`src/rtl/mem32_arbiter.sv`:
```
// Two-client round-robin arbiter in front of the 32-bit memory request port.
// One client is granted at a time. The chosen request is registered toward memory
// and held until memory accepts it by echoing the latched tag. The read return
// is fanned out unchanged to both clients.
module mem32_arbiter #(
    parameter int unsigned TAG_W  = 8,
    parameter int unsigned ADDR_W = 26
) (
    input  logic              clock,
    input  logic              reset_n,

    input  logic              c0_request,
    input  logic [TAG_W-1:0]  c0_tag,
    input  logic [ADDR_W-1:0] c0_address,
    input  logic              c0_direction,
    input  logic [3:0]        c0_byte_en,
    input  logic [31:0]       c0_wdata,
    output logic [TAG_W-1:0]  c0_dack_tag,
    output logic              c0_rack,
    output logic [TAG_W-1:0]  c0_rack_tag,
    output logic [31:0]       c0_rdata,

    input  logic              c1_request,
    input  logic [TAG_W-1:0]  c1_tag,
    input  logic [ADDR_W-1:0] c1_address,
    input  logic              c1_direction,
    input  logic [3:0]        c1_byte_en,
    input  logic [31:0]       c1_wdata,
    output logic [TAG_W-1:0]  c1_dack_tag,
    output logic              c1_rack,
    output logic [TAG_W-1:0]  c1_rack_tag,
    output logic [31:0]       c1_rdata,

    output logic              mem32_request,
    output logic [TAG_W-1:0]  mem32_tag,
    output logic [ADDR_W-1:0] mem32_address,
    output logic              mem32_direction,
    output logic [3:0]        mem32_byte_en,
    output logic [31:0]       mem32_wdata,
    input  logic [TAG_W-1:0]  mem32_dack_tag,
    input  logic              mem32_rack,
    input  logic [TAG_W-1:0]  mem32_rack_tag,
    input  logic [31:0]       mem32_rdata
);

    typedef enum logic {StIdle, StBusy} state_e;

    state_e            state_q, state_d;
    logic              last_grant_q, last_grant_d;
    logic              grant_q, grant_d;
    logic              req_q, req_d;
    logic [TAG_W-1:0]  tag_q, tag_d;
    logic [ADDR_W-1:0] addr_q, addr_d;
    logic              dir_q, dir_d;
    logic [3:0]        be_q, be_d;
    logic [31:0]       wdata_q, wdata_d;

    logic              pick;
    logic              accept;

    // Memory accepts only when it echoes the latched tag; other tags are ignored.
    assign accept = (state_q == StBusy) && req_q && (mem32_dack_tag == tag_q);

    // Next-state: grant in idle (round-robin on a tie), wait for the matching accept in busy.
    always_comb begin
        state_d      = state_q;
        last_grant_d = last_grant_q;
        grant_d      = grant_q;
        req_d        = req_q;
        tag_d        = tag_q;
        addr_d       = addr_q;
        dir_d        = dir_q;
        be_d         = be_q;
        wdata_d      = wdata_q;
        // On a tie the client that did not win last time goes next.
        pick         = (c0_request && c1_request) ? ~last_grant_q : c1_request;

        unique case (state_q)
            StIdle: begin
                if (c0_request || c1_request) begin
                    state_d      = StBusy;
                    last_grant_d = pick;
                    grant_d      = pick;
                    req_d        = 1'b1;
                    tag_d        = pick ? c1_tag       : c0_tag;
                    addr_d       = pick ? c1_address   : c0_address;
                    dir_d        = pick ? c1_direction : c0_direction;
                    be_d         = pick ? c1_byte_en   : c0_byte_en;
                    wdata_d      = pick ? c1_wdata     : c0_wdata;
                end
            end
            StBusy: begin
                if (accept) begin
                    state_d = StIdle;
                    req_d   = 1'b0;
                end
            end
            default: state_d = StIdle;
        endcase
    end

    // State and registered downstream request; reset drops the request immediately.
    always_ff @(posedge clock or negedge reset_n) begin
        if (!reset_n) begin
            state_q      <= StIdle;
            last_grant_q <= 1'b1;
            grant_q      <= 1'b0;
            req_q        <= 1'b0;
            tag_q        <= '0;
            addr_q       <= '0;
            dir_q        <= 1'b0;
            be_q         <= '0;
            wdata_q      <= '0;
        end else begin
            state_q      <= state_d;
            last_grant_q <= last_grant_d;
            grant_q      <= grant_d;
            req_q        <= req_d;
            tag_q        <= tag_d;
            addr_q       <= addr_d;
            dir_q        <= dir_d;
            be_q         <= be_d;
            wdata_q      <= wdata_d;
        end
    end

    assign mem32_request   = req_q;
    assign mem32_tag       = tag_q;
    assign mem32_address   = addr_q;
    assign mem32_direction = dir_q;
    assign mem32_byte_en   = be_q;
    assign mem32_wdata     = wdata_q;

    // Accept goes only to the granted client, in the same cycle.
    always_comb begin
        c0_dack_tag = (accept && !grant_q) ? mem32_dack_tag : '0;
        c1_dack_tag = (accept &&  grant_q) ? mem32_dack_tag : '0;
    end

    // Read return is broadcast; clients filter on their own tags.
    assign c0_rack     = mem32_rack;
    assign c0_rack_tag = mem32_rack_tag;
    assign c0_rdata    = mem32_rdata;
    assign c1_rack     = mem32_rack;
    assign c1_rack_tag = mem32_rack_tag;
    assign c1_rdata    = mem32_rdata;

endmodule
```
`config.mk`:
```
export PLATFORM = ihp-sg13g2
export DESIGN_NAME = mem32_arbiter
export DESIGN_NICKNAME = d
export VERILOG_FILES = /design/src/rtl/mem32_arbiter.sv
export SDC_FILE = /design/constraint.sdc
export NUM_CORES = 1
export LEC_CHECK = 0
export ABC_AREA = 1
export BUFFER_PORTS_ARGS = -buffer_cell sg13g2_buf_2
export CAP_MARGIN = 0
export CORE_UTILIZATION = 46
export CTS_BUF_LIST = sg13g2_buf_4
export DETAILED_ROUTE_END_ITERATION = 8
export GPL_TIMING_DRIVEN = 0
export PLACE_DENSITY = 0.95
export SYNTH_ARGS = -nofsm -noshare
export SYNTH_HDL_FRONTEND = slang
export SYNTH_SLANG_ARGS = --single-unit
```
`constraint.sdc`:
```
create_clock -name clock -period 1.8 [get_ports clock]
set_input_delay 0.18 -clock clock [delete_from_list [all_inputs] [get_ports clock]]
set_output_delay 0.18 -clock clock [all_outputs]
set_load 0.005 [all_outputs]
```
`ihp-sg13g2_excerpts/config.mk`:
```
# From ihp-sg13g2/config.mk (excerpt)
# A value set with ?= is a default, which the design's own settings replace.
export DONT_USE_CELLS += \
sg13g2_lgcp_1 \
sg13g2_sighold \
sg13g2_slgcp_1 \
sg13g2_dfrbp_2
export CORE_MARGIN ?= 17.5
export PLACE_DENSITY ?= 0.65
export MIN_ROUTING_LAYER    ?= Metal2
export MAX_ROUTING_LAYER    ?= Metal5
```
`ihp-sg13g2_excerpts/tech.lef`:
```
# From ihp-sg13g2/lef/sg13g2_tech.lef (excerpt)
LAYER Metal1
  TYPE ROUTING ;
  DIRECTION HORIZONTAL ;
  PITCH 0.42 ;
  WIDTH 0.16 ;
END Metal1
LAYER Metal2
  TYPE ROUTING ;
  DIRECTION VERTICAL ;
  PITCH 0.48 ;
  WIDTH 0.20 ;
END Metal2
LAYER Metal3
  TYPE ROUTING ;
  DIRECTION HORIZONTAL ;
  PITCH 0.42 ;
  WIDTH 0.20 ;
END Metal3
LAYER Metal4
  TYPE ROUTING ;
  DIRECTION VERTICAL ;
  PITCH 0.48 ;
  WIDTH 0.20 ;
END Metal4
LAYER Metal5
  TYPE ROUTING ;
  DIRECTION HORIZONTAL ;
  PITCH 0.42 ;
  WIDTH 0.20 ;
END Metal5
# From ihp-sg13g2/lef/sg13g2_stdcell.lef (excerpt)
SITE CoreSite
  CLASS CORE ;
  SIZE 0.48 BY 3.78 ;
END CoreSite
```
`ihp-sg13g2_excerpts/setRC.tcl`:
```
# From ihp-sg13g2/setRC.tcl (excerpt)
# kohm/um and pF/um, for estimates until the routed wires are extracted.
set_layer_rc -layer Metal2 -resistance 2.53519E-03 -capacitance 1.69121E-04
set_layer_rc -layer Metal3 -resistance 1.54329E-03 -capacitance 1.82832E-04
set_layer_rc -layer Metal4 -resistance 6.31424E-04 -capacitance 1.66454E-04
set_layer_rc -layer Metal5 -resistance 6.84051E-04 -capacitance 8.57431E-05
set_wire_rc -signal -resistance 2.07259E-03 -capacitance 1.73072E-04
set_wire_rc -clock -resistance 2.48603E-03 -capacitance 1.44812E-04
```
`ihp-sg13g2_excerpts/cells.lib`:
```
/* Excerpt of the cell library that the flow read, with its values unchanged. Cells: for some kinds
   of gate, the type with the most instances after synthesis (run 1). Some cells of the worst setup
   path after layout (run 1) are included. Some of that path's arcs have their delay table, in full.
   The other tables are samples, cut to their first index points. Everything else is left out. */
/* ihp-sg13g2/lib/sg13g2_stdcell_typ_1p20V_25C.lib */
library (sg13g2_stdcell_typ_1p20V_25C) {
  delay_model : table_lookup;
  capacitive_load_unit (1,pf);
  leakage_power_unit : "1pW";
  time_unit : "1ns";
  voltage_unit : "1V";
  nom_temperature : 25;
  nom_voltage : 1.2;
  operating_conditions (sg13g2_stdcell_typ_1p20V_25C) {
    process : 1;
    temperature : 25;
    voltage : 1.2;
  }
  lu_table_template (TIMING_DELAY_7x7ds1) {
    variable_1 : input_net_transition;
    variable_2 : total_output_net_capacitance;
  }
  power_lut_template (passive_POWER_7x1ds1) {
    variable_1 : input_transition_time;
  }
  cell (sg13g2_buf_1) {
    area : 7.2576;
    cell_leakage_power : 110.317;
    pin (X) {
      direction : "output";
      function : "A";
    }
    pin (A) {
      direction : "input";
      capacitance : 0.00226339;
    }
  }
  cell (sg13g2_buf_2) {
    area : 9.072;
    pin (X) {
      direction : "output";
      function : "A";
      timing () {
        related_pin : "A";
        timing_sense : positive_unate;
        timing_type : combinational;
        cell_rise (TIMING_DELAY_7x7ds1) {
          index_1 ("0.0186, 0.0966, 0.174, 0.3294, 0.6408, 1.263, 2.5074");
          index_2 ("0.001, 0.0468, 0.078, 0.1296, 0.216, 0.36, 0.6");
          values ( \
            "0.0560683, 0.126202, 0.169967, 0.241918, 0.362315, 0.562233, 0.895548", \
            "0.0935084, 0.164723, 0.20844, 0.280341, 0.400506, 0.601202, 0.934418", \
            "0.117733, 0.190429, 0.234213, 0.306203, 0.42641, 0.626761, 0.960431", \
            "0.152792, 0.229717, 0.272788, 0.344359, 0.46425, 0.664215, 0.997503", \
            "0.200937, 0.287749, 0.330368, 0.401223, 0.520785, 0.719891, 1.05289", \
            "0.26609, 0.368462, 0.411913, 0.48229, 0.601108, 0.800279, 1.13212", \
            "0.354724, 0.48041, 0.528316, 0.600564, 0.719995, 0.917843, 1.24889" \
          );
        }
      }
    }
    pin (A) {
      direction : "input";
      capacitance : 0.00261926;
    }
  }
  cell (sg13g2_dfrbpq_1) {
    area : 48.9888;
    cell_leakage_power : 510.516;
    pin (Q) {
      direction : "output";
      function : "IQ";
    }
    pin (CLK) {
      direction : "input";
      capacitance : 0.00276968;
      internal_power () {
        rise_power (passive_POWER_7x1ds1) {
          index_1 ("0.0186, 0.0966");
          values ( \
            "0.0110468, 0.0106605" \
          );
        }
      }
    }
    pin (D) {
      direction : "input";
      capacitance : 0.00141962;
    }
    pin (RESET_B) {
      direction : "input";
      capacitance : 0.00508666;
    }
    ff (IQ,IQN) {
      clear : "RESET_B'";
      clocked_on : "CLK";
      next_state : "D";
    }
  }
  cell (sg13g2_inv_1) {
    area : 5.4432;
    cell_leakage_power : 63.0032;
    pin (Y) {
      direction : "output";
      function : "!(A)";
    }
    pin (A) {
      direction : "input";
      capacitance : 0.00286745;
    }
  }
  cell (sg13g2_nand2_1) {
    area : 7.2576;
    cell_leakage_power : 81.2456;
    pin (Y) {
      direction : "output";
      function : "!(A*B)";
      timing () {
        related_pin : "A";
        timing_sense : negative_unate;
        timing_type : combinational;
        cell_fall (TIMING_DELAY_7x7ds1) {
          index_1 ("0.0186, 0.0966, 0.174, 0.3294, 0.6408, 1.263, 2.5074");
          index_2 ("0.001, 0.0234, 0.039, 0.0648, 0.108, 0.18, 0.3");
          values ( \
            "0.0301493, 0.124142, 0.187883, 0.29313, 0.469409, 0.762919, 1.25192", \
            "0.0529312, 0.165599, 0.230177, 0.335584, 0.511926, 0.805905, 1.2946", \
            "0.0657727, 0.201198, 0.27019, 0.377409, 0.55381, 0.84744, 1.33675", \
            "0.083334, 0.257155, 0.338092, 0.455491, 0.636576, 0.930417, 1.41947", \
            "0.108238, 0.339725, 0.442995, 0.58445, 0.789091, 1.09727, 1.58804", \
            "0.142924, 0.458353, 0.594399, 0.778627, 1.03151, 1.38982, 1.91688", \
            "0.191579, 0.617376, 0.80621, 1.05328, 1.38733, 1.84044, 2.47157" \
          );
        }
      }
    }
    pin (A) {
      direction : "input";
      capacitance : 0.00288593;
    }
    pin (B) {
      direction : "input";
      capacitance : 0.00297812;
    }
  }
  cell (sg13g2_nor3_2) {
    area : 16.3296;
    pin (Y) {
      direction : "output";
      function : "!(A+B+C)";
      timing () {
        related_pin : "C";
        timing_sense : negative_unate;
        timing_type : combinational;
        cell_rise (TIMING_DELAY_7x7ds1) {
          index_1 ("0.0186, 0.0966, 0.174, 0.3294, 0.6408, 1.263, 2.5074");
          index_2 ("0.001, 0.0468, 0.078, 0.1296, 0.216, 0.36, 0.6");
          values ( \
            "0.0462979, 0.253526, 0.390759, 0.617562, 0.997037, 1.62928, 2.68308", \
            "0.0695274, 0.282839, 0.420789, 0.648393, 1.02916, 1.66096, 2.71514", \
            "0.0837911, 0.313448, 0.451341, 0.678827, 1.05892, 1.69223, 2.74592", \
            "0.103388, 0.372808, 0.514885, 0.74282, 1.1224, 1.75539, 2.80949", \
            "0.131708, 0.469908, 0.631673, 0.872589, 1.25616, 1.88833, 2.94145", \
            "0.171893, 0.606864, 0.806901, 1.08925, 1.50625, 2.1514, 3.20189", \
            "0.229713, 0.794729, 1.05377, 1.40776, 1.91268, 2.63493, 3.73142" \
          );
        }
      }
    }
    pin (A) {
      direction : "input";
      capacitance : 0.00575969;
    }
    pin (B) {
      direction : "input";
      capacitance : 0.0057518;
    }
    pin (C) {
      direction : "input";
      capacitance : 0.00557185;
    }
  }
}
```
# Use of the excerpt's cells after synthesis (run 1)
# synth_cell_usage
cell_type,n,total_area_um2
nand2_1,177,1284.6
buf_1,88,638.7
dfrbpq_1,75,3674.2
inv_1,29,157.9
buf_2,12,108.9
nor3_2,10,163.3
other types (15),144,1447.2
total,535,7474.7

# Slew, load and delay along the final worst setup path (run 1)
# Loads are pin plus wire capacitance. Wire resistance can move a delay away from a plain table lookup.
# layout_path_start
path_kind,reg-to-output
launch_clk_at_ns,0.2785
# layout_arcs
cell_type,arc,edges,wire_delay_in_ns,input_transition_ns,fanout,load_cap_pF,cell_delay_ns,t_out_ns
dfrbpq_1,CLK->Q,rise->rise,0.0000,0.0410,5,0.0283,0.2459,0.5245
nor2_1,A->Y,rise->fall,0.0005,0.1206,1,0.0046,0.0686,0.5936
nor2_1,A->Y,fall->rise,0.0000,0.0433,1,0.0042,0.0687,0.6623
nand2_1,A->Y,rise->fall,0.0000,0.0572,1,0.0057,0.0630,0.7253
nor2_1,B->Y,fall->rise,0.0001,0.0492,1,0.0047,0.0670,0.7924
nand3_1,A->Y,rise->fall,0.0000,0.0605,1,0.0050,0.0830,0.8754
buf_4,A->X,fall->fall,0.0000,0.0698,7,0.0365,0.1116,0.9871
buf_8,A->X,fall->fall,0.0004,0.0424,3,0.0162,0.0797,1.0672
buf_1,A->X,fall->fall,0.0001,0.0223,8,0.0548,0.1789,1.2462
nor3_2,C->Y,fall->rise,0.0001,0.1734,1,0.0054,0.1056,1.3520
buf_2,A->X,rise->rise,0.0001,0.0922,1,0.0079,0.1021,1.4542
# layout_capture
t_arrival_ns,1.4543
required_ns,1.6200
path_slack_ns,0.1657

==> results.cfg, run 1 <==
[placed_design]
placed_cell_area_um2 = 10700
portBuffers = 323
hpwl_um = 21700
place_inst = 897
gp_congestion = 0.624

[pwr]
p_per_area_nw_per_um2 = 612
vdd_drop_max_v = 0.00826
leakage_nw = 377

[synthesis]
synthCells = 535
netlist_area_um2 = 7480
ys_ff_latch = 75
yosys_warnings = 1
synthDistinctLibCells = 21
synth_most_common_cell = nand2_1
synth_area_leaders = dfrbpq_1, nand2_1, buf_1, nand3_1, a22oi_1
yosysSeqAreaShare = 0.492
syn-num-nets = 730
synthTopCellsByCount = nand2_1, buf_1, dfrbpq_1
ys.flop_type = dfrbpq_1
avgSynthCellArea_um2 = 14.0
synth_top_area_frac = 0.492
synth_area_leader_cell = dfrbpq_1

[clock_network]
path_clk_slew_ns = 0.04
cts.repair.resized = 0
cts_tree = built
holdBufCountCts = 0
clockBufferDepth = 2
htree_num_levels = 4
numCtsBuffers = 17
cts-root-buf = buf_4
clock-sinks = 75
clk_latency_ns = 0.29
post-cts-setup-buffers = 0

[timing]
worstMarginPinSlew_ns = 0.269
rsz0062_at_grt = no
timing.final.crit_share = 0.908
hold_viol_final = 0
fin_skew_ns = 0.00738
drv_slew = 0
fin_setup_tns_ns = 0
drv_fanout = 1
fmax_mhz = 612
setup_viol = 0
relSlewSlack = 0.893
period_minus_slack_ns = 1.63

[layout]
finalNetCount = 1111
area_growth_pct = 46.7
drive_gt1_frac = 0.410
final_area_um2 = 11000
diodes = 0
fin_cells = 919

[routing]
dr_wl_metal3_um = 10900
drt_iter0_drc = 260
wl_metal2_um = 13100
wire_per_inst_um = 27.2
dr_total_vias = 4652
drt_wl_total_um = 25000
drt-pass1-iter-count = 4
drtAntennaViolNets = 0
dr_wl_metal4_um = 917
drc_errors = 0
routed_via_density = 5.06

[critical_path]
crit_type = reg -> out
slowest_stage = dfrbpq_1
crit_fanout = 8
cp.arrival_ns = 1.45
cpPeakStageDelay_ns = 0.25
cp_common_cell = nor2_1
crit_chain = nor2_1 > nor2_1 > nand2_1 > nor2_1 > nand3_1 > buf_4 > buf_8 > buf_1 > nor3_2 > buf_2
required_ns = 1.62
cp-start-kind = register
crit_path_end_kind = primary output

[flow_run]
drv_cap = 0

[grt]
grt-ovfl-total = 0
grt.total_usage = 0.123
grt_max_degree = 17
grt_pass1_vias = 4630
grt_pass1_wl_um = 35500
grt_antenna_before_repair = 0

[hold_path]
hp-class = in -> reg

[die]
dieWidth_um = 162
tap_cells = 0
pin_count = 365
die_area_um2 = 26400
initial_utilization = 0.471
core-area_um2 = 15900
fp-row-count = 33
fp.dieH_um = 162

[outcome]
outcome = finished with violations
failed_checks = fanout limit
## power by group
group | internal, mW | switching, mW | total, mW
combinational | 1.15 | 1.14 | 2.29
clock | 0.352 | 0.372 | 0.725
sequential | 3.40 | 0.299 | 3.70
total | 4.90 | 1.81 | 6.71
## path summary, 6_finish.rpt
check	to	from	slack, ns	depth (start not counted)
setup / recovery	c1_dack_tag[1]	mem32_tag[6]	0.17	10
hold / removal	mem32_wdata[24]	c0_wdata[24]	0.07	3
setup reg to reg	mem32_wdata[2]	state_q	0.21	13
hold reg to reg	mem32_request	mem32_request	0.31	2
max in group asynchronous	mem32_wdata[18]	reset_n	0.80	5
min in group asynchronous	mem32_wdata[8]	reset_n	0.25	2
## final cells by class
type,count,area [µm²]
Fill cell,837,4900
Sequential cell,75,3670
Timing Repair Buffer,362,3220
Multi-Input combinational cell,317,2650
Buffer,109,942
Clock buffer,17,247
Inverter,34,209
Clock inverter,5,27.2
## routing by layer
layer,share of wire,vias to the layer above,GRT usage
Metal1,-,2444,-
Metal2,0.53,2080,0.312
Metal3,0.44,124,0.190
Metal4,0.037,4,0.00173
Metal5,0.00036,-,0
## metrics by stage
stage	setup WS, ns	utilization	hold WS [ns]	total power [mW]
4_1_cts	0.0924	0.691	0.0566	6.74
5_1_grt	0.0322	0.691	0.0356	7.10
6_report	0.166	0.691	0.0697	6.71
3_3_place_gp	0.435	0.656	0.292	5.84
3_5_place_dp	0.103	0.674	0.293	6.02
2_1_floorplan	0.865	-	0.277	4.77
## cell families after synthesis
logic type             Yosys count  share of synthesized area
AND/OR/NAND/NOR                274                      0.294
buffers and inverters          143                      0.154
flip-flops                      75                      0.492
AO/OA/AOI/OAI                   39                     0.0523
XOR/XNOR                         4                    0.00777
## layout by cell type (no fill, tap or decap), drive strengths merged
cell and instances:
xnor2 3, dfrbpq 75, nor3 16, buf 488, a21o 2, inv 39
nand3 57, o21ai 20, nor2 20, a22oi 17, nand2b 3, nand2 177
xor2 1, nor2b 1
## registers in the layout (all words and copies together) (netlist names)
register	cells
mem32_request	1
mem32_wdata	32
mem32_address	26
mem32_tag	8
mem32_byte_en	4
grant_q	1
mem32_direction	1
state_q	1
last_grant_q	1
## worst max-delay path: cells and delay by family (launching register included)
kind,cells,cell delay (ns)
simple gates,6,0.46
flops,1,0.25
buf+inv,4,0.47
No activity file was read; power rests on OpenSTA's default activity.
==> run 2, diff against run 1 <==
--- a/config.mk
+++ b/config.mk
@@ -13,6 +13,7 @@
 export DETAILED_ROUTE_END_ITERATION = 8
 export GPL_TIMING_DRIVEN = 0
 export PLACE_DENSITY = 0.95
+export REMOVE_ABC_BUFFERS = 1
 export SYNTH_ARGS = -nofsm -noshare
 export SYNTH_HDL_FRONTEND = slang
 export SYNTH_SLANG_ARGS = --single-unit
==> run 2 against run 1 <==
  * Routed wire length fell by 2.5%
  * Non-clock buffer count fell by 178
  * Worst setup slack got worse by 0.014 ns
  * Clock power rose by 0.7%
  * Final area fell by 14%
  * The flow still finishes with violations (fanout limit)
  * Critical path type unchanged
  * Register-to-register slack barely moved
  * Critical endpoint is now c1_dack_tag[6]
  * Cell count fell by 19%
==> results.cfg, run 2 (synthesis gave the netlist of run 1 again) <==
[timing]
worstMarginPinSlew_ns = 0.240
rsz0062_at_grt = no
fin_skew_ns = 0.00586
setup_viol = 0
drv_slew = 0
hold_viol_final = 0
fmax_mhz = 607
period_minus_slack_ns = 1.65
timing.final.crit_share = 0.916
relSlewSlack = 0.904
fin_setup_tns_ns = 0
drv_fanout = 1
fin_ws_ns = 0.151

[layout]
finalNetCount = 933
fin_cells = 741
area_growth_pct = 25.6
final_cell_mix = buf_2, nand2_1, dfrbpq_1
fillers = 895
diodes = 0
largest_reg_flops = 32
drive_gt1_frac = 0.379
final_area_um2 = 9390
final_common_cell = buf_2

[critical_path]
cp-start-kind = register
reg2reg_slack_ns = 0.21
cp.arrival_ns = 1.47
crit_fanout = 8
crit_path_end_kind = primary output
cpPeakStageDelay_ns = 0.22
slowest_stage = dfrbpq_1
crit_chain = nand2_1 > nor2_1 > nand2_1 > nor2_1 > nand3_1 > buf_1 > buf_2 > nor3_1 > buf_2
crit_type = reg -> out
required_ns = 1.62

[routing]
drt-pass1-iter-count = 4
drt_iter0_drc = 276
dr_total_vias = 4115
drc_errors = 0
drtAntennaViolNets = 0
wire_per_inst_um = 32.9
drt_wl_total_um = 24400
routed_via_density = 5.55

[pwr]
p_per_area_nw_per_um2 = 689
leakage_nw = 460
vdd_drop_max_v = 0.0173
power_mw = 6.47

[grt]
grt.total_usage = 0.121
grt_max_degree = 17
busiest_layer = Metal2
grt_antenna_before_repair = 0
grt_pass1_vias = 4330
use_metal3 = 0.202
metal4_usage = 0
grt-ovfl-total = 0
gr-usage-metal2 = 0.256
grt_pass1_wl_um = 34000

[clock_network]
path_clk_slew_ns = 0.04
numCtsBuffers = 17
htree_num_levels = 4
clk_latency_ns = 0.28
cts_tree = built
cts-root-buf = buf_4
clockBufferDepth = 2
clock-sinks = 75
holdBufCountCts = 0

[hold_path]
hp-class = in -> reg

[flow_run]
drv_cap = 0

[die]
fp-row-count = 33
die_area_um2 = 26400
tap_cells = 0
initial_utilization = 0.471
fp.dieH_um = 162
pin_count = 365
core-area_um2 = 15900
dieWidth_um = 162

[outcome]
outcome = finished with violations
failed_checks = fanout limit

[placed_design]
gp_congestion = 0.598
portBuffers = 241
pre_cts_ws_ns = -0.0849
place_inst = 719
hpwl_um = 20800
placed_cell_area_um2 = 9100
## run 2: cell count changes in the layout (fill, tap and decap cells not counted)
cell / previous run / this run
nand2_2: 0 / 1
nand2_1: 177 / 176
buf_2: 336 / 248
buf_4: 19 / 17
buf_1: 126 / 45
buf_8: 7 / 0
## run 2: layout make-up
class                           count  area (µm²)  area share
Clock buffer                       17         247      0.0263
Clock inverter                      5        27.2     0.00290
Inverter                           34         209      0.0222
Multi-Input combinational cell    317        2650       0.283
Sequential cell                    75        3670       0.391
Timing Repair Buffer              293        2580       0.274
## run 2: report_power, final
part | internal [mW] | switching [mW]
clock network | 0.352 | 0.378
registers | 3.40 | 0.294
logic | 0.995 | 1.05
## run 2: metrics by stage
| step | hold WS, ns | utilization |
|---|---|---|
| 2_1_floorplan | 0.277 | - |
| 3_3_place_gp | 0.289 | 0.550 |
| 3_5_place_dp | 0.290 | 0.573 |
| 4_1_cts | 0.0531 | 0.591 |
| 5_1_grt | 0.0308 | 0.592 |
| 6_report | 0.0656 | 0.592 |
## run 2: critical path, delay by kind of cell (launching register included)
kind | cells | cell delay (ns)
simple gates | 6 | 0.49
flops | 1 | 0.22
buf+inv | 3 | 0.48
## run 2: worst paths after layout
path,start,end,depth (start not counted)
setup / recovery,state_q,c1_dack_tag[6],9
hold / removal,c0_wdata[18],mem32_wdata[18],3
setup reg to reg,state_q,mem32_byte_en[2],13
hold reg to reg,mem32_request,mem32_request,2
max in group asynchronous,reset_n,mem32_address[7],4
min in group asynchronous,reset_n,mem32_wdata[18],2
## run 2: what timing repair did
action	in CTS	in global routing
resized for setup	1	7
endpoints found under the setup margin	16	51
gates cloned	0	0
setup buffers	0	0
## run 2: per-layer routing
layer / part of all wire / up-vias / wire [µm]
Metal3: 0.46 / 108 / 11300
Metal2: 0.45 / 1882 / 11100
Metal1: - / 2092 / -
Metal5: 0.066 / - / 1610
Metal4: 0.016 / 33 / 385
==> run 3, diff against run 2 <==
--- a/config.mk
+++ b/config.mk
@@ -8,11 +8,14 @@
 export ABC_AREA = 1
 export BUFFER_PORTS_ARGS = -buffer_cell sg13g2_buf_2
 export CAP_MARGIN = 0
-export CORE_UTILIZATION = 46
+export CELL_PAD_IN_SITES_DETAIL_PLACEMENT = 1
+export CELL_PAD_IN_SITES_GLOBAL_PLACEMENT = 1
+export CORE_UTILIZATION = 32
 export CTS_BUF_LIST = sg13g2_buf_4
+export CTS_CLUSTER_SIZE = 5
 export DETAILED_ROUTE_END_ITERATION = 8
 export GPL_TIMING_DRIVEN = 0
-export PLACE_DENSITY = 0.95
+export PLACE_DENSITY = 0.92
 export REMOVE_ABC_BUFFERS = 1
 export SYNTH_ARGS = -nofsm -noshare
 export SYNTH_HDL_FRONTEND = slang
==> run 3 against run 2 <==
  * The run still ends with fanout limit unresolved
  * Global-route usage decreased by 1.8 points
  * Combinational power increased by 2%
  * First-iteration DRC count decreased by 39%
  * Critical path depth increased by 4
  * Non-clock buffer count increased by 2
  * Worst setup slack better by 0.045 ns
  * Final area increased by 0.12%
  * Fmax increased by 2.8%
  * Hold slack about the same
  * Largest cell class unchanged
  * Cell count rose by 0.27%
==> results.cfg, run 3 (synthesis gave the netlist of run 1 again) <==
[pwr]
leakage_nw = 827
p_per_area_nw_per_um2 = 697
vdd_drop_max_v = 0.00925

[layout]
diodes = 0
final_common_cell = buf_2
fillers = 1744
largest_reg_flops = 32
area_growth_pct = 25.7
final_util = 0.409
finalNetCount = 935
fin_cells = 743
final_cell_mix = buf_2, nand2_1, dfrbpq_1
drive_gt1_frac = 0.376

[timing]
drv_fanout = 1
worstMarginPinSlew_ns = 0.255
rsz0062_at_grt = no
relSlewSlack = 0.898
timing.final.crit_share = 0.891
drv_slew = 0
period_minus_slack_ns = 1.60
fmax_mhz = 624
hold_viol_final = 0
setup_viol = 0
fin_skew_ns = 0.00703
hold_ws_ns = 0.0657

[grt]
grt_pass1_wl_um = 39000
grt_antenna_before_repair = 0
grt-ovfl-total = 0
grt_max_degree = 17
grt_pass1_vias = 4609
grt.total_usage = 0.104

[critical_path]
cp-startpoint = state_q
crit_family = buffers and inverters
crit_chain = inv_1 > o21ai_1 > buf_2 > buf_2 > inv_1 > nand2_2 > inv_8 > buf_2 > buf_2 > buf_1 > buf_2 > nand2_1 > nand3_1
crit_path_end_kind = register
required_ns = 1.97
r2r_start = state_q
crit_fanout = 8
crit_buf_inv = 9
cp-start-kind = register
cp.arrival_ns = 1.77
cp_common_cell = buf_2
crit_type = reg -> reg
slowest_stage = dfrbpq_1
cpPeakStageDelay_ns = 0.20

[routing]
dr_wl_metal3_um = 13400
wl_metal2_um = 12900
dr_total_vias = 4170
drtAntennaViolNets = 0
drc_errors = 0
dr_wl_metal4_um = 308
drt_iter0_drc = 168
drt_wl_total_um = 28300
drt-pass1-iter-count = 4
routed_via_density = 5.61
wire_per_inst_um = 38.1

[die]
fp.dieH_um = 188
fp-row-count = 40
pin_count = 365
tap_cells = 0
initial_utilization = 0.325
die_area_um2 = 35300
core-area_um2 = 23000
dieWidth_um = 188

[clock_network]
cts-root-buf = buf_4
clockBufferDepth = 2
htree_num_levels = 4
cts_tree = built
numCtsBuffers = 17
clock-sinks = 75
path_clk_slew_ns = 0.05
clk_latency_ns = 0.29

[outcome]
failed_checks = fanout limit
outcome = finished with violations

[placed_design]
gp_congestion = 0.592
portBuffers = 241
hpwl_um = 23900
place_inst = 721

[hold_path]
hp-start = c0_wdata[24]
hp-class = in -> reg

[flow_run]
drv_cap = 0
run 3: changes by cell type in the layout (fill, tap and decap cells not counted), sizes merged:
cell  before  now
buf      310  312
run 3: worst paths after layout:
kind | slack, ns | cells past startpoint | to
worst min register to register | 0.32 | 1 | last_grant_q
max in group asynchronous | 0.94 | 4 | mem32_direction
worst max-delay path | 0.20 | 13 | mem32_byte_en[2]
worst min-delay path | 0.07 | 3 | mem32_wdata[24]
min in group asynchronous | 0.27 | 2 | state_q
worst max register to register | 0.20 | 13 | mem32_byte_en[2]
run 3: layout make-up:
type / instances / area (µm²) / area share
clock buffers: 17 / 247 / 0.0263
multi-input cells: 317 / 2650 / 0.282
clock inverters: 5 / 27.2 / 0.00290
repair buffers: 295 / 2590 / 0.275
flip-flops and latches: 75 / 3670 / 0.391
inverters: 34 / 209 / 0.0222
run 3: worst reg2reg max path: cells and delay by family (launching register included):
kind,cells,stage delay (ns)
compound gates,1,0.09
flops,1,0.20
simple gates,3,0.24
buf+inv,9,0.95
run 3: power breakdown:
part           total, mW  switching, mW  internal (mW)
Clock              0.753          0.400          0.352
Sequential          3.70          0.298           3.40
Combinational       2.10           1.11          0.996
run 3: stage by stage:
step	TNS (ns)	power [mW]	worst slack (ns)	instance area, µm²
after floorplan	-64.43	4.65	-0.946	6530
after global placement	-198.61	5.79	-2.78	8720
after detailed placement	-5.03	5.85	-0.344	9110
after CTS	0	6.62	0.0218	9390
after global routing	0	6.95	0.0280	9400
final	0	6.55	0.197	9400
run 3: metal layers:
layer,global-route usage,vias to the layer above,part of all wire
Metal2,0.211,1963,0.46
Metal5,0.0208,-,0.059
Metal4,0.00101,39,0.011
Metal1,-,2088,-
Metal3,0.182,80,0.47
run 3: what timing repair did:
action                                 in CTS  in global routing
endpoints found under the hold margin       0                  0
hold buffers                                0                  0
setup endpoints to repair                  19                 16
gates resized for setup                     4                  2
setup buffers                               1                  0
